`src/rtl/hazard_stall_ctrl_pkg.sv`:
```
// Shared pipeline definitions for the hazard/stall controller: Tuse/Tnew
// encodings, the register-zero constant and default MDU latencies.
package hazard_stall_ctrl_pkg;

    typedef logic [1:0] timing_t;
    typedef logic [4:0] reg_idx_t;

    localparam timing_t  TUSE_NEVER = 2'd3;
    localparam timing_t  TNEW_NOW   = 2'd0;
    localparam reg_idx_t REG_ZERO   = 5'd0;

    localparam int DEFAULT_MULT_CYCLES = 5;
    localparam int DEFAULT_DIV_CYCLES  = 10;
    localparam int MD_CNT_W            = 4;

    typedef enum logic {
        MD_OP_MULT = 1'b0,
        MD_OP_DIV  = 1'b1
    } md_op_e;

    // A source needed before its producer has the value cannot be forwarded.
    function automatic logic src_hazard(input reg_idx_t src, input timing_t tuse,
                                        input reg_idx_t dst, input timing_t tnew);
        return (src == dst) && (tuse < tnew);
    endfunction

endpackage

```
`src/rtl/hazard_stall_ctrl_md_busy.sv`:
```
// MDU occupancy tracker: a start loads the operation latency, which then
// counts down to zero; busy covers the start cycle and every nonzero count.
module md_busy_counter
    import hazard_stall_ctrl_pkg::*;
#(
    parameter int MULT_CYCLES = DEFAULT_MULT_CYCLES,
    parameter int DIV_CYCLES  = DEFAULT_DIV_CYCLES
) (
    input  logic Clk,
    input  logic Reset,
    input  logic E_MDStart,
    input  logic E_MDIsDiv,
    output logic E_MD_Busy
);

    logic [MD_CNT_W-1:0] md_cnt_q;
    logic [MD_CNT_W-1:0] md_cnt_d;

    // A start while already counting reloads: the most recent start wins.
    always_comb begin
        md_cnt_d = md_cnt_q;
        if (E_MDStart) begin
            if (md_op_e'(E_MDIsDiv) == MD_OP_DIV) begin
                md_cnt_d = MD_CNT_W'(DIV_CYCLES);
            end else begin
                md_cnt_d = MD_CNT_W'(MULT_CYCLES);
            end
        end else if (md_cnt_q != '0) begin
            md_cnt_d = md_cnt_q - 1'b1;
        end
    end

    always_ff @(posedge Clk) begin
        if (Reset) begin
            md_cnt_q <= '0;
        end else begin
            md_cnt_q <= md_cnt_d;
        end
    end

    assign E_MD_Busy = E_MDStart | (md_cnt_q != '0);

endmodule

```
`src/rtl/hazard_stall_ctrl.sv`:
```
// Central stall/flush controller: Tuse/Tnew data-hazard compare, optional MDU
// busy stall (built only when HAZARD_MDU_EN is defined) and stall-cycle counter.
module hazard_stall_ctrl
    import hazard_stall_ctrl_pkg::*;
#(
    parameter int MULT_CYCLES = DEFAULT_MULT_CYCLES,
    parameter int DIV_CYCLES  = DEFAULT_DIV_CYCLES,
    parameter int CNT_W       = 32
) (
    input  logic             Clk,
    input  logic             Reset,
    input  logic [4:0]       D_Rs,
    input  logic [4:0]       D_Rt,
    input  logic [1:0]       D_RsTuse,
    input  logic [1:0]       D_RtTuse,
    input  logic             D_IsMD,
    input  logic [4:0]       E_WriteReg,
    input  logic [1:0]       E_Tnew,
    input  logic [4:0]       M_WriteReg,
    input  logic [1:0]       M_Tnew,
    input  logic             E_MDStart,
    input  logic             E_MDIsDiv,
    output logic             F_PC_Enable,
    output logic             D_RegD_Enable,
    output logic             E_RegE_Clear,
    output logic             E_MD_Busy,
    output logic [CNT_W-1:0] StallCount
);

    logic stall_rs;
    logic stall_rt;
    logic stall_md;
    logic stall;

    logic [CNT_W-1:0] stall_cnt_q;
    logic [CNT_W-1:0] stall_cnt_d;

    assign stall_rs = (D_Rs != REG_ZERO) &&
                      (src_hazard(D_Rs, D_RsTuse, E_WriteReg, E_Tnew) ||
                       src_hazard(D_Rs, D_RsTuse, M_WriteReg, M_Tnew));

    assign stall_rt = (D_Rt != REG_ZERO) &&
                      (src_hazard(D_Rt, D_RtTuse, E_WriteReg, E_Tnew) ||
                       src_hazard(D_Rt, D_RtTuse, M_WriteReg, M_Tnew));

`ifdef HAZARD_MDU_EN
    md_busy_counter #(
        .MULT_CYCLES (MULT_CYCLES),
        .DIV_CYCLES  (DIV_CYCLES)
    ) u_md_busy (
        .Clk       (Clk),
        .Reset     (Reset),
        .E_MDStart (E_MDStart),
        .E_MDIsDiv (E_MDIsDiv),
        .E_MD_Busy (E_MD_Busy)
    );

    assign stall_md = D_IsMD & E_MD_Busy;
`else
    // MDU inputs and latencies have no effect in this build.
    logic unused_md;
    assign unused_md = ^{E_MDStart, E_MDIsDiv, D_IsMD,
                         MD_CNT_W'(MULT_CYCLES), MD_CNT_W'(DIV_CYCLES)};

    assign E_MD_Busy = 1'b0;
    assign stall_md  = 1'b0;
`endif

    // Reset forces the pipeline to keep moving regardless of hazards.
    assign stall = (stall_rs | stall_rt | stall_md) & ~Reset;

    assign F_PC_Enable   = ~stall;
    assign D_RegD_Enable = ~stall;
    assign E_RegE_Clear  = stall;

    always_comb begin
        stall_cnt_d = stall_cnt_q;
        if (stall) begin
            stall_cnt_d = stall_cnt_q + 1'b1;
        end
    end

    always_ff @(posedge Clk) begin
        if (Reset) begin
            stall_cnt_q <= '0;
        end else begin
            stall_cnt_q <= stall_cnt_d;
        end
    end

    assign StallCount = stall_cnt_q;

endmodule

```
`config.mk`:
```
export PLATFORM = asap7
export DESIGN_NAME = hazard_stall_ctrl
export DESIGN_NICKNAME = d
export VERILOG_FILES = /design/src/rtl/hazard_stall_ctrl_pkg.sv /design/src/rtl/hazard_stall_ctrl_md_busy.sv /design/src/rtl/hazard_stall_ctrl.sv
export SDC_FILE = /design/constraint.sdc
export NUM_CORES = 1
export LEC_CHECK = 0
export BUFFER_PORTS_ARGS = -buffer_cell BUFx2_ASAP7_75t_R
export CAP_MARGIN = 20
export CORE_UTILIZATION = 50
export CORNER = WC
export CTS_CLUSTER_DIAMETER = 10
export DETAILED_ROUTE_END_ITERATION = 10
export PLACE_DENSITY_LB_ADDON = 0.08
export SYNTH_ARGS = -nofsm -noshare
export SYNTH_HDL_FRONTEND = slang
export SYNTH_SLANG_ARGS = --single-unit
export TNS_END_PERCENT = 20
```
`constraint.sdc`:
```
# times in ps, capacitances in fF
create_clock -name Clk -period 1640 [get_ports Clk]
set_input_delay 246 -clock Clk [delete_from_list [all_inputs] [get_ports Clk]]
set_output_delay 246 -clock Clk [all_outputs]
set_load 3 [all_outputs]
```
==> results of run 1 <==
worst paths after layout:
| path | start | endpoint | slack [ps] | depth (start not counted) |
|---|---|---|---|---|
| min | StallCount[30]$_SDFFE_PP0P_ | StallCount[30]$_SDFFE_PP0P_ | 106 | 3 |
| max reg2reg | StallCount[3]$_SDFFE_PP0P_ | StallCount[26]$_SDFFE_PP0P_ | 941 | 7 |
| min reg2reg | StallCount[30]$_SDFFE_PP0P_ | StallCount[30]$_SDFFE_PP0P_ | 106 | 3 |
| max | D_RsTuse[1] | E_RegE_Clear | 756 | 10 |
synth_stat cells, types with 9 or more instances:
| cell type | instances |
|---|---|
| AND3x1_ASAP7_75t_R | 9 |
| INVx1_ASAP7_75t_R | 42 |
| OR3x1_ASAP7_75t_R | 27 |
| OAI21x1_ASAP7_75t_R | 15 |
| DFFHQNx1_ASAP7_75t_R | 32 |
| XNOR2x2_ASAP7_75t_R | 21 |
| OR4x1_ASAP7_75t_R | 14 |
| NOR2x1_ASAP7_75t_R | 12 |
| BUFx2_ASAP7_75t_R | 20 |
| AO21x1_ASAP7_75t_R | 11 |
| AOI21x1_ASAP7_75t_R | 13 |
| OA21x2_ASAP7_75t_R | 9 |
layer usage:
layer,wire (um),share of wire
M5,31,0.051
M6,0,0
M3,283,0.46
M2,231,0.38
M4,64,0.10
M7,0,0
through the flow:
| step | instances | cell area, um2 | util | setup WS (ps) | power (mW) |
|---|---|---|---|---|---|
| 2_1_floorplan | 267 | 31.7 | - | 821 | 0.0230 |
| 3_3_place_gp | 371 | 36.7 | 0.595 | 755 | 0.0247 |
| 3_5_place_dp | 371 | 36.7 | 0.595 | 753 | 0.0247 |
| 4_1_cts | 378 | 37.4 | 0.605 | 753 | 0.0348 |
| 5_1_grt | 378 | 37.4 | 0.605 | 740 | 0.0355 |
| 6_report | 378 | 37.4 | 0.605 | 756 | 0.0346 |
cells by family after synthesis:
group / synth area share
DFF: 0.295
AOI/OAI and AO/OA: 0.232
other: 0.00138
and+or+nand+nor: 0.257
adders and majority gates: 0.00414
buffers and inverters: 0.104
xor gates and xnor gates: 0.106
report_power, final:
group / switching (mW) / internal, mW / total [mW]
clock: 0.00581 / 0.00489 / 0.0107
sequential: 0.0000407 / 0.0181 / 0.0182
combinational: 0.00250 / 0.00276 / 0.00562
total: 0.00835 / 0.0258 / 0.0346
final cells by class:
cell class,instances,area (um2),area share
clock buffer,7,0.642,0.0172
inverter,42,1.84,0.0492
multi-input combinational,172,19.0,0.509
sequential,32,9.33,0.250
tap,58,1.69,0.0453
tie,1,0.0437,0.00117
timing repair buffer,66,4.81,0.129
worst min-delay path, cell delays in order, from the launching register on:
cell and delay, ps:
DFFHQNx1_ASAP7_75t_R 83, INVx1_ASAP7_75t_R 22, OAI21x1_ASAP7_75t_R 14, AOI21x1_ASAP7_75t_R 13
cell usage in the layout, fill, tap and decap left out:
master / instances
DFFHQNx1_ASAP7_75t_R: 32
AOI22x1_ASAP7_75t_R: 1
OA211x2_ASAP7_75t_R: 6
AOI21x1_ASAP7_75t_R: 13
AO31x2_ASAP7_75t_R: 1
OA21x2_ASAP7_75t_R: 9
OR5x1_ASAP7_75t_R: 7
NOR2x1_ASAP7_75t_R: 12
AND3x1_ASAP7_75t_R: 9
AOI211x1_ASAP7_75t_R: 2
NAND2x1_ASAP7_75t_R: 2
MAJx2_ASAP7_75t_R: 1
OR3x1_ASAP7_75t_R: 27
OR4x1_ASAP7_75t_R: 14
BUFx2_ASAP7_75t_R: 72
INVx1_ASAP7_75t_R: 42
OAI21x1_ASAP7_75t_R: 15
OR2x2_ASAP7_75t_R: 7
AO22x1_ASAP7_75t_R: 6
TIELOx1_ASAP7_75t_R: 1
XNOR2x2_ASAP7_75t_R: 21
AND5x1_ASAP7_75t_R: 5
BUFx10_ASAP7_75t_R: 1
AND2x2_ASAP7_75t_R: 2
NOR3x1_ASAP7_75t_R: 1
AO21x1_ASAP7_75t_R: 11
==> key figures, run 1 <==
Routing
  – Count of routing violations after the opening detailed-route iteration: 57
  – Iteration count of the initial detailed-routing pass: 3
  – Routed wire length: around 610 um
  – Remaining routing DRC violations: 0
  – Total number of vias: 2514
  – Average wire per cell in the routed design: 1.62 um
  – Detail Route Antenna Nets: 0
  – Average vias per placed instance: approximately 6.7

STA
  – Max-slew violations: 0
  – Slew of the pin with the lowest slew margin: roughly 210 ps
  – Worst-case headroom to the max-slew limit: 0.347
  – # setup viols final: 0
  – Setup tns final: 0 ps
  – Min Clock Period, post-route: ~900 ps
  – Hold violation count in the final report: 0
  – Maximum operating frequency: around 1100 MHz
  – Hold_ws: approximately 110 ps
  – RSZ-0062 raised after global routing: no
  – Worst clock skew: approximately 7.5 ps
  – Final critical-path share of the clock period: 0.539

Synth
  – Post-synthesis average cell area: roughly 0.12 um2
  – Mapped Nets: 300
  – Async SR Flop Fraction: 0
  – Syn. warnings: 1
  – Post-synth design cell area: about 32 um2
  – Sequential element share of the synthesized area: 0.295
  – Main area contributors after synthesis: DFFHQNx1_ASAP7_75t_R 29%, XNOR2x2_ASAP7_75t_R 11%, OR3x1_ASAP7_75t_R 7.5%, INVx1_ASAP7_75t_R 5.8%, OAI21x1_ASAP7_75t_R 5.5%
  – Distinct cell type count of the synthesized netlist: 25
  – Syn Inst Count: 267
  – Cell taking the most area after synthesis: DFFHQNx1_ASAP7_75t_R
  – Proportion of netlist area held by the largest area contributor: 0.295
  – Most used flip-flop cell after synthesis: DFFHQNx1_ASAP7_75t_R
  – FF+latch count, synth: 32

Setup path
  – Cell-by-cell trace of the critical path: BUFx2 > INVx1 > AO22x1 > AND5x1 > AO22x1 > AO22x1 > BUFx2 > NAND2x1 > INVx1 > BUFx2
  – Worst path top cell family by delay: buffers and inverters
  – Critical Path RT: ~1400 ps
  – Category of the most critical setup path: input port to primary output
  – Element type at the critical path end: primary output
  – Critical path peak fanout: 20
  – Type of element launching the critical path: input port
  – CP Buf/Inv Count: 5
  – Delay of the slowest cell on the worst path: ~76 ps
  – Slowest-stage cell, CP: BUFx2_ASAP7_75t_R
  – Endpoint arrival time on the critical path: 638 ps

Run
  – Max capacitance violation total: 0

Placed design
  – Weighted congestion reported at the end of routability-driven placement: 0.531
  – Buffers added on ports: 64
  – Sum of net half-perimeters after detailed placement: about 470 um

Cells and area
  – # nets final: roughly 350
  – Layout-stage area growth over the synthesis result: 17.9%
  – Fraction of final layout cells sized beyond drive strength 1: 0.375
  – Number of filler instances in the final layout: about 380
  – Number of flip-flops in the largest register: 32
  – Count of antenna diodes in the layout: 0

GRT
  – GR Util M3: 0.148
  – GR M4 Demand/Resource: 0.0374
  – M2 capacity usage during global routing: 0.162
  – Global route overflow: 0
  – Number of global-route vias before repair: approximately 2400
  – Overall Global Routing Usage: 0.0773
  – Most used routing layer in global routing: M2
  – Maximum number of pins on one net before global-route repair: 31
  – First-pass GRT wire length: roughly 1000 um

Pwr
  – Worst ir drop on vdd: ~0.31 mV
  – Static leakage: roughly 460 nW
  – Total power divided by cell area: roughly 900 nW/um2

Floorplan
  – Top Ports: approximately 70
  – Starting density of the core: 0.513
  – Die Span X: 9.96 um
  – Floorplan core area: roughly 62 um2
  – Die outline area: around 100 um2
  – Die H: 9.96 um
  – FP Rows: 29

Clocking
  – Post CTS Setup Buffer Count: 0
  – TritonCTS Sinks: 32
  – CTS root buffer: BUFx2_ASAP7_75t_R
  – CTS tree: done
  – Skew-Pair Late Insertion Delay: ~74 ps
  – Cts bufs inserted: 5
  – Gates resized, CTS repair: 0
  – Max Buffers Root-to-Sink: 2
  – H-tree Lvls: 2
  – Clock transition at the register clock pins on the worst setup and hold paths after CTS: between 40 and 50 ps
  – Number of hold-repair buffers added at the cts stage: 0

Worst hold path
  – Class of the tightest hold or removal check: flop to flop

Outcome
  – Status: finished clean
(Power assumes the default switching activity.)
==> inputs of run 2 (changes only) <==
Clock period 1640 ps to 830 ps, I/O delays scaled along.
==> run 2 against run 1 <==
Compared with the run above:
- via count shrank 0.32%
- first-iteration DRC count is 11% lower
- worst hold slack lost 1.7 ps
- critical endpoint is now StallCount[26]$_SDFFE_PP0P_
- global-route usage rose by 0.053 points
- clock power grew 110%
- power up 100%
- die area did not move
- count of clock-buffer cells in the layout is the same
- routed wire length up 1.1%
- clock skew up 1.5 ps
==> key figures, run 2 (synthesis gave the netlist of run 1 again) <==
STA
  – Worst clock skew: 9.02 ps (+1.55 ps)
  – Setup tns final: 0 ps (unchanged)
  – # setup viols final: 0 (unchanged)
  – RSZ-0062 raised after global routing: no
  – Hold violation count in the final report: 0 (unchanged)
  – Maximum operating frequency: about 1600 MHz
  – Hold_ws: 104 ps (-1.74 ps)
  – Max-slew violations: 0 (unchanged)
  – Slew of the pin with the lowest slew margin: 160 ps (-49.1 ps)
  – Final critical-path share of the clock period: 0.754
  – Worst-case headroom to the max-slew limit: 0.500 (+0.153)
  – Min Clock Period, post-route: 626 ps

Routing
  – Routed wire length on M3: 283 um (unchanged)
  – Count of routing violations after the opening detailed-route iteration: 51 (-11%)
  – Average wire per cell in the routed design: 1.62 um (+0.35%)
  – Detail Route Antenna Nets: 0 (unchanged)
  – Total number of vias: 2506 (-0.32%)
  – Remaining routing DRC violations: 0 (unchanged)
  – Routed wire length on M4: 60 um (-6.3%)
  – Average vias per placed instance: 6.58 (-1.1%)
  – Routed wire length: 618 um (+1.1%)
  – Wl on M2: 238 um (+3.0%)
  – Iteration count of the initial detailed-routing pass: 3 (unchanged)

Pwr
  – Worst ir drop on vdd: 0.523 mV (+67%)
  – Total Power: 69.2 uW (+100%)
  – Static leakage: 466 nW (+0.92%)
  – Total power divided by cell area: 1840 nW/um2 (+99%)

Floorplan
  – Die H: 9.96 um (unchanged)
  – Floorplan core area: 61.7 um2 (unchanged)
  – Die Span X: 9.96 um (unchanged)
  – Starting density of the core: 0.513 (unchanged)
  – Top Ports: 69 (unchanged)
  – Die outline area: 99.2 um2 (unchanged)
  – FP Rows: 29 (unchanged)

Cells and area
  – Highest-count cells in the layout ignoring fill and taps: 73 x BUFx2_ASAP7_75t_R, 42 x INVx1_ASAP7_75t_R, 32 x DFFHQNx1_ASAP7_75t_R
  – Number of flip-flops in the largest register: 32 (unchanged)
  – Layout-stage area growth over the synthesis result: 18.7%
  – Fraction of final layout cells sized beyond drive strength 1: 0.381 (+0.00580)
  – Seq. cell area: 9.33 um2 (unchanged)
  – Combined area of the multi-input logic cells: 19.0 um2 (unchanged)
  – Number of filler instances in the final layout: 375 (unchanged)
  – Post-layout util: 0.609 (+0.00378)
  – # nets final: 355 (+0.57%)
  – Count of antenna diodes in the layout: 0 (unchanged)
  – Most frequent standard cell in the layout excluding fill and tap cells: BUFx2_ASAP7_75t_R

Setup path
  – Type of element launching the critical path: flop
  – Critical Path RT: 887 ps (-507 ps)
  – Element type at the critical path end: flop
  – Endpoint arrival time on the critical path: 683 ps (+45 ps)
  – Critical path peak fanout: 15 (-25%)
  – Crit-path most repeated cell: OR5x1_ASAP7_75t_R
  – Flop-to-flop setup slack: 204 ps (-737 ps)
  – FF-to-FF End: StallCount[26]$_SDFFE_PP0P_
  – Crit Reg-Reg Startpoint: StallCount[3]$_SDFFE_PP0P_
  – Category of the most critical setup path: flop to flop
  – Cell-by-cell trace of the critical path: OR5x1 > OR5x1 > OR2x2 > OR3x1 > OR5x1 > OR4x1 > NAND2x1
  – CP Buf/Inv Count: 0 (-5)
  – Worst path top cell family by delay: simple AND/OR/NAND/NOR gates
  – Delay of the slowest cell on the worst path: 109 ps (+33 ps)
  – Slowest-stage cell, CP: OR5x1_ASAP7_75t_R
  – Worst Reg-to-Reg Cells: 7 (unchanged)

GRT
  – Number of global-route vias before repair: 2437 (+1.1%)
  – Maximum number of pins on one net before global-route repair: 34 (+9.7%)
  – Global route overflow: 0 (unchanged)
  – First-pass GRT wire length: 1010 um (+0.20%)
  – Overall Global Routing Usage: 0.0779 (+0.000529)

Clocking
  – Cts bufs inserted: 5 (unchanged)
  – Clock transition at the register clock pins on the worst setup and hold paths after CTS: 53 ps (+7 ps)
  – H-tree Lvls: 2 (unchanged)
  – TritonCTS Sinks: 32 (unchanged)
  – Number of hold-repair buffers added at the cts stage: 0 (unchanged)
  – Skew-Pair Late Insertion Delay: 78 ps (+4 ps)
  – CTS tree: done
  – Gates resized, CTS repair: 0 (unchanged)
  – Post CTS Setup Buffer Count: 0 (unchanged)
  – CTS root buffer: BUFx2_ASAP7_75t_R
  – Max Buffers Root-to-Sink: 2 (unchanged)

Worst hold path
  – Start point of the worst min-delay path: Reset
  – Worst hold path endpoint: StallCount[27]$_SDFFE_PP0P_
  – Hold Crit Depth: 2 (-1)
  – Class of the tightest hold or removal check: input port to flop

Placed design
  – Buffers added on ports: 64 (unchanged)
  – Sum of net half-perimeters after detailed placement: 482 um (+2.4%)
  – Weighted congestion reported at the end of routability-driven placement: 0.535 (+0.81%)

Outcome
  – Status: finished clean

Run
  – Max capacitance violation total: 0 (unchanged)
-- run 2: changes by cell type in the layout (fill, tap and decap cells not counted), sizes merged --
| cell | delta |
|---|---|
| BUF | +2 |
| INV | +1 |
-- run 2: per-layer routing --
layer | share of wire | GRT usage | vias up
M1 | - | - | 1028
M2 | 0.39 | 0.161 | 1295
M3 | 0.46 | 0.149 | 142
M4 | 0.097 | 0.0349 | 41
M5 | 0.060 | 0.0360 | 0
M6 | 0 | 0 | 0
M7 | 0 | 0 | -
-- run 2: worst max path at each step --
stage | startpoint | to | slack [ps] | cells past startpoint
finish | StallCount[3]$_SDFFE_PP0P_ | StallCount[26]$_SDFFE_PP0P_ | 204 | 7
global route | StallCount[3]$_SDFFE_PP0P_ | StallCount[26]$_SDFFE_PP0P_ | 194 | 7
CTS | StallCount[3]$_SDFFE_PP0P_ | StallCount[26]$_SDFFE_PP0P_ | 207 | 7
detailed placement | StallCount[3]$_SDFFE_PP0P_ | StallCount[26]$_SDFFE_PP0P_ | 212 | 7
global placement | StallCount[3]$_SDFFE_PP0P_ | StallCount[26]$_SDFFE_PP0P_ | 213 | 7
floorplan | D_RsTuse[1] | F_PC_Enable | 254 | 8
-- run 2: layout make-up --
type	count	share of cell area
Tie cell	1	0.00116
Multi-Input combinational cell	172	0.506
Clock inverter	1	0.00194
Sequential cell	32	0.248
Tap cell	58	0.0450
Inverter	42	0.0489
Timing Repair Buffer	68	0.132
Clock buffer	7	0.0171
-- run 2: stage by stage --
| stage | worst slack, ps | std cells | instance area [um2] |
|---|---|---|---|
| finish | 204 | 381 | 37.6 |
| global route | 194 | 381 | 37.6 |
| CTS | 207 | 381 | 37.6 |
| detailed placement | 212 | 373 | 36.9 |
| global placement | 213 | 373 | 36.9 |
| floorplan | 254 | 267 | 31.7 |
-- run 2: worst register-to-register path: stages (launching register included) --
cell,delay [ps]
DFFHQNx1_ASAP7_75t_R,105
OR5x1_ASAP7_75t_R,110
OR5x1_ASAP7_75t_R,87
OR2x2_ASAP7_75t_R,70
OR3x1_ASAP7_75t_R,66
OR5x1_ASAP7_75t_R,86
OR4x1_ASAP7_75t_R,66
NAND2x1_ASAP7_75t_R,19
-- run 2: report_power, final --
group | switching (mW) | internal [mW] | total (mW)
Combinational | 0.00496 | 0.00552 | 0.0109
Clock | 0.0124 | 0.0101 | 0.0224
Sequential | 0.0000794 | 0.0358 | 0.0359
Total | 0.0174 | 0.0514 | 0.0692
==> inputs of run 3 (changes only) <==
Settings changed: CORE_UTILIZATION 50 to 48.
Clock period 830 ps to 545 ps, I/O delays scaled along.
==> run 3 against run 2 <==
Compared with the run above:
- worst hold slack got worse by 18 ps
- critical path depth stayed put
- cell count rose by 3.1%
- critical endpoint unchanged
- highest routed layer unchanged
==> key figures, run 3 (synthesis gave the netlist of run 1 again) <==
Floorplan
  – Floorplan core area: 63.0 um2 (+2.1%)
  – Top Ports: 69 (unchanged)
  – Die H: 10.1 um (+1.6%)
  – Starting density of the core: 0.503 (-0.0103)
  – Die Span X: 10.1 um (+1.6%)
  – Die outline area: 102 um2 (+3.3%)
  – FP Rows: 29 (unchanged)

Pwr
  – Switching Share: 0.234 (-0.0176)
  – Worst ir drop on vdd: 1.53 mV (+190%)
  – Sequential cell fraction of total power: 0.454 (-0.065)
  – Design internal power: 91.6 uW (+78%)
  – Clock network fraction of total power: 0.405 (+0.081)
  – Static leakage: 495 nW (+6.2%)
  – Net Sw Power: 28.1 uW (+62%)
  – Combinational group share of total power: 0.141 (-0.016)
  – Total power divided by cell area: 3090 nW/um2 (+68%)

Setup path
  – Flop-to-flop setup slack: 14 ps (-190 ps)
  – Endpoint arrival time on the critical path: 587 ps (-96 ps)
  – Critical path peak fanout: 3 (-12)
  – Category of the most critical setup path: flop to flop
  – FF-to-FF End: StallCount[26]$_SDFFE_PP0P_
  – Crit Reg-Reg Startpoint: StallCount[4]$_SDFFE_PP0P_
  – Worst Reg-to-Reg Cells: 7 (unchanged)
  – Element type at the critical path end: flop
  – Type of element launching the critical path: flop
  – Critical Path RT: 601 ps (-286 ps)

Cells and area
  – Number of flip-flops in the largest register: 32 (unchanged)
  – Most frequent standard cell in the layout excluding fill and tap cells: BUFx2_ASAP7_75t_R
  – Layout-stage area growth over the synthesis result: 22.7%
  – Highest-count cells in the layout ignoring fill and taps: 83 x BUFx2_ASAP7_75t_R, 42 x INVx1_ASAP7_75t_R, 32 x DFFHQNx1_ASAP7_75t_R
  – Fraction of final layout cells sized beyond drive strength 1: 0.403 (+0.0222)
  – Count of antenna diodes in the layout: 0 (unchanged)
  – Non-filler cells in the finished layout: 393 (+3.1%)
  – # nets final: 367 (+3.4%)

STA
  – Slew of the pin with the lowest slew margin: 142 ps (-17.8 ps)
  – RSZ-0062 raised after global routing: no
  – Worst clock skew: 8.56 ps (-0.455 ps)
  – Maximum operating frequency: 1880 MHz (+18%)
  – Min Clock Period, post-route: 531 ps (-95.0 ps)
  – Worst-case headroom to the max-slew limit: 0.556 (+0.0555)
  – Max-slew violations: 0 (unchanged)
  – Setup tns final: 0 ps (unchanged)
  – Hold violation count in the final report: 0 (unchanged)
  – Final critical-path share of the clock period: 0.974 (+0.220)
  – # setup viols final: 0 (unchanged)

Routing
  – Routed wire length on M4: 59 um (-1.7%)
  – Remaining routing DRC violations: 0 (unchanged)
  – Detail Route Antenna Nets: 0 (unchanged)
  – Total number of vias: 2511 (+0.20%)
  – Average wire per cell in the routed design: 1.61 um (-0.70%)
  – Routed wire length: 633 um (+2.4%)
  – Count of routing violations after the opening detailed-route iteration: 42 (-18%)
  – Routed wire length on M3: 295 um (+4.2%)
  – Iteration count of the initial detailed-routing pass: 4 (+1)
  – Average vias per placed instance: 6.39 (-2.9%)
  – Wl on M2: 246 um (+3.4%)

Run
  – Max capacitance violation total: 0 (unchanged)

Placed design
  – Number of placed cells counting well taps: 385 (+3.2%)
  – Weighted congestion reported at the end of routability-driven placement: 0.558 (+4.2%)
  – Sum of net half-perimeters after detailed placement: 500 um (+3.8%)
  – Buffers added on ports: 64 (unchanged)

GRT
  – Number of global-route vias before repair: 2493 (+2.3%)
  – First-pass GRT wire length: 1050 um (+3.6%)
  – Overall Global Routing Usage: 0.0785 (+0.000619)
  – Maximum number of pins on one net before global-route repair: 30 (-12%)
  – Global route overflow: 0 (unchanged)

Clocking
  – Max Buffers Root-to-Sink: 2 (unchanged)
  – CTS tree: done
  – TritonCTS Sinks: 32 (unchanged)
  – Clock transition at the register clock pins on the worst setup and hold paths after CTS: 54 ps (about the same)
  – Post CTS Setup Buffer Count: 0 (unchanged)
  – H-tree Lvls: 2 (unchanged)
  – Cts bufs inserted: 5 (unchanged)
  – Number of hold-repair buffers added at the cts stage: 0 (unchanged)
  – CTS root buffer: BUFx2_ASAP7_75t_R
  – Skew-Pair Late Insertion Delay: 78 ps (about the same)
  – Gates resized, CTS repair: 0 (unchanged)

Worst hold path
  – Class of the tightest hold or removal check: input port to flop
  – Worst hold path endpoint: StallCount[6]$_SDFFE_PP0P_
  – Start point of the worst min-delay path: Reset
  – Hold Crit Depth: 3 (+1)

Outcome
  – Status: finished clean
==> run 3: per-layer routing <==
layer / vias to the layer above / GRT usage / part of all wire
M6: 0 / 0 / 0
M7: - / 0 / 0
M4: 39 / 0.0365 / 0.093
M3: 128 / 0.152 / 0.47
M2: 1292 / 0.166 / 0.39
M1: 1052 / - / -
M5: 0 / 0.0283 / 0.051
==> run 3: power by group through the flow <==
stage / Combinational [mW] / Sequential, mW / Clock (mW)
after floorplan: 0.0115 / 0.0571 / 0
after global placement: 0.0170 / 0.0570 / 0
after detailed placement: 0.0170 / 0.0570 / 0
after CTS: 0.0171 / 0.0546 / 0.0489
after global routing: 0.0178 / 0.0546 / 0.0506
final: 0.0169 / 0.0546 / 0.0487
==> run 3: layout make-up <==
class,count,area [um2]
multi-input combinational,172,19.0
clock inverter,1,0.0729
timing repair buffer,80,5.89
tap,58,1.69
sequential,32,9.33
clock buffer,7,1.01
fill,385,24.1
tie,1,0.0437
inverter,42,1.84
==> run 3: worst max-delay path: stages, from the launching register on <==
cell	delay, ps
DFFHQNx1_ASAP7_75t_R	90
OR5x1_ASAP7_75t_R	81
OR5x1_ASAP7_75t_R	83
OR2x2_ASAP7_75t_R	43
OR3x1_ASAP7_75t_R	53
OR5x1_ASAP7_75t_R	77
OR4x1_ASAP7_75t_R	63
NAND2x1_ASAP7_75t_R	19
==> run 3: stage by stage <==
stage          utilization  power, mW  worst slack [ps]  area (um2)  hold WS (ps)
2_1_floorplan            -     0.0686             -15.9        31.7           101
3_3_place_gp         0.600     0.0741              26.5        37.8           104
3_5_place_dp         0.600     0.0741              25.2        37.8           107
4_1_cts              0.617      0.121              13.1        38.9          86.4
5_1_grt              0.617      0.123             0.520        38.9          87.6
6_report             0.617      0.120              14.1        38.9          85.8
==> run 3: how the worst max path moves through the flow <==
stage                               start                     endpoint  slack (ps)  cells after the start
6_report       StallCount[4]$_SDFFE_PP0P_  StallCount[26]$_SDFFE_PP0P_          14                      7
5_1_grt        StallCount[0]$_SDFFE_PP0P_  StallCount[26]$_SDFFE_PP0P_         0.5                      7
4_1_cts        StallCount[0]$_SDFFE_PP0P_  StallCount[26]$_SDFFE_PP0P_          13                      7
3_5_place_dp   StallCount[0]$_SDFFE_PP0P_  StallCount[26]$_SDFFE_PP0P_          25                      7
3_3_place_gp   StallCount[4]$_SDFFE_PP0P_  StallCount[26]$_SDFFE_PP0P_          26                      7
2_1_floorplan  StallCount[2]$_SDFFE_PP0P_  StallCount[26]$_SDFFE_PP0P_         -16                      7
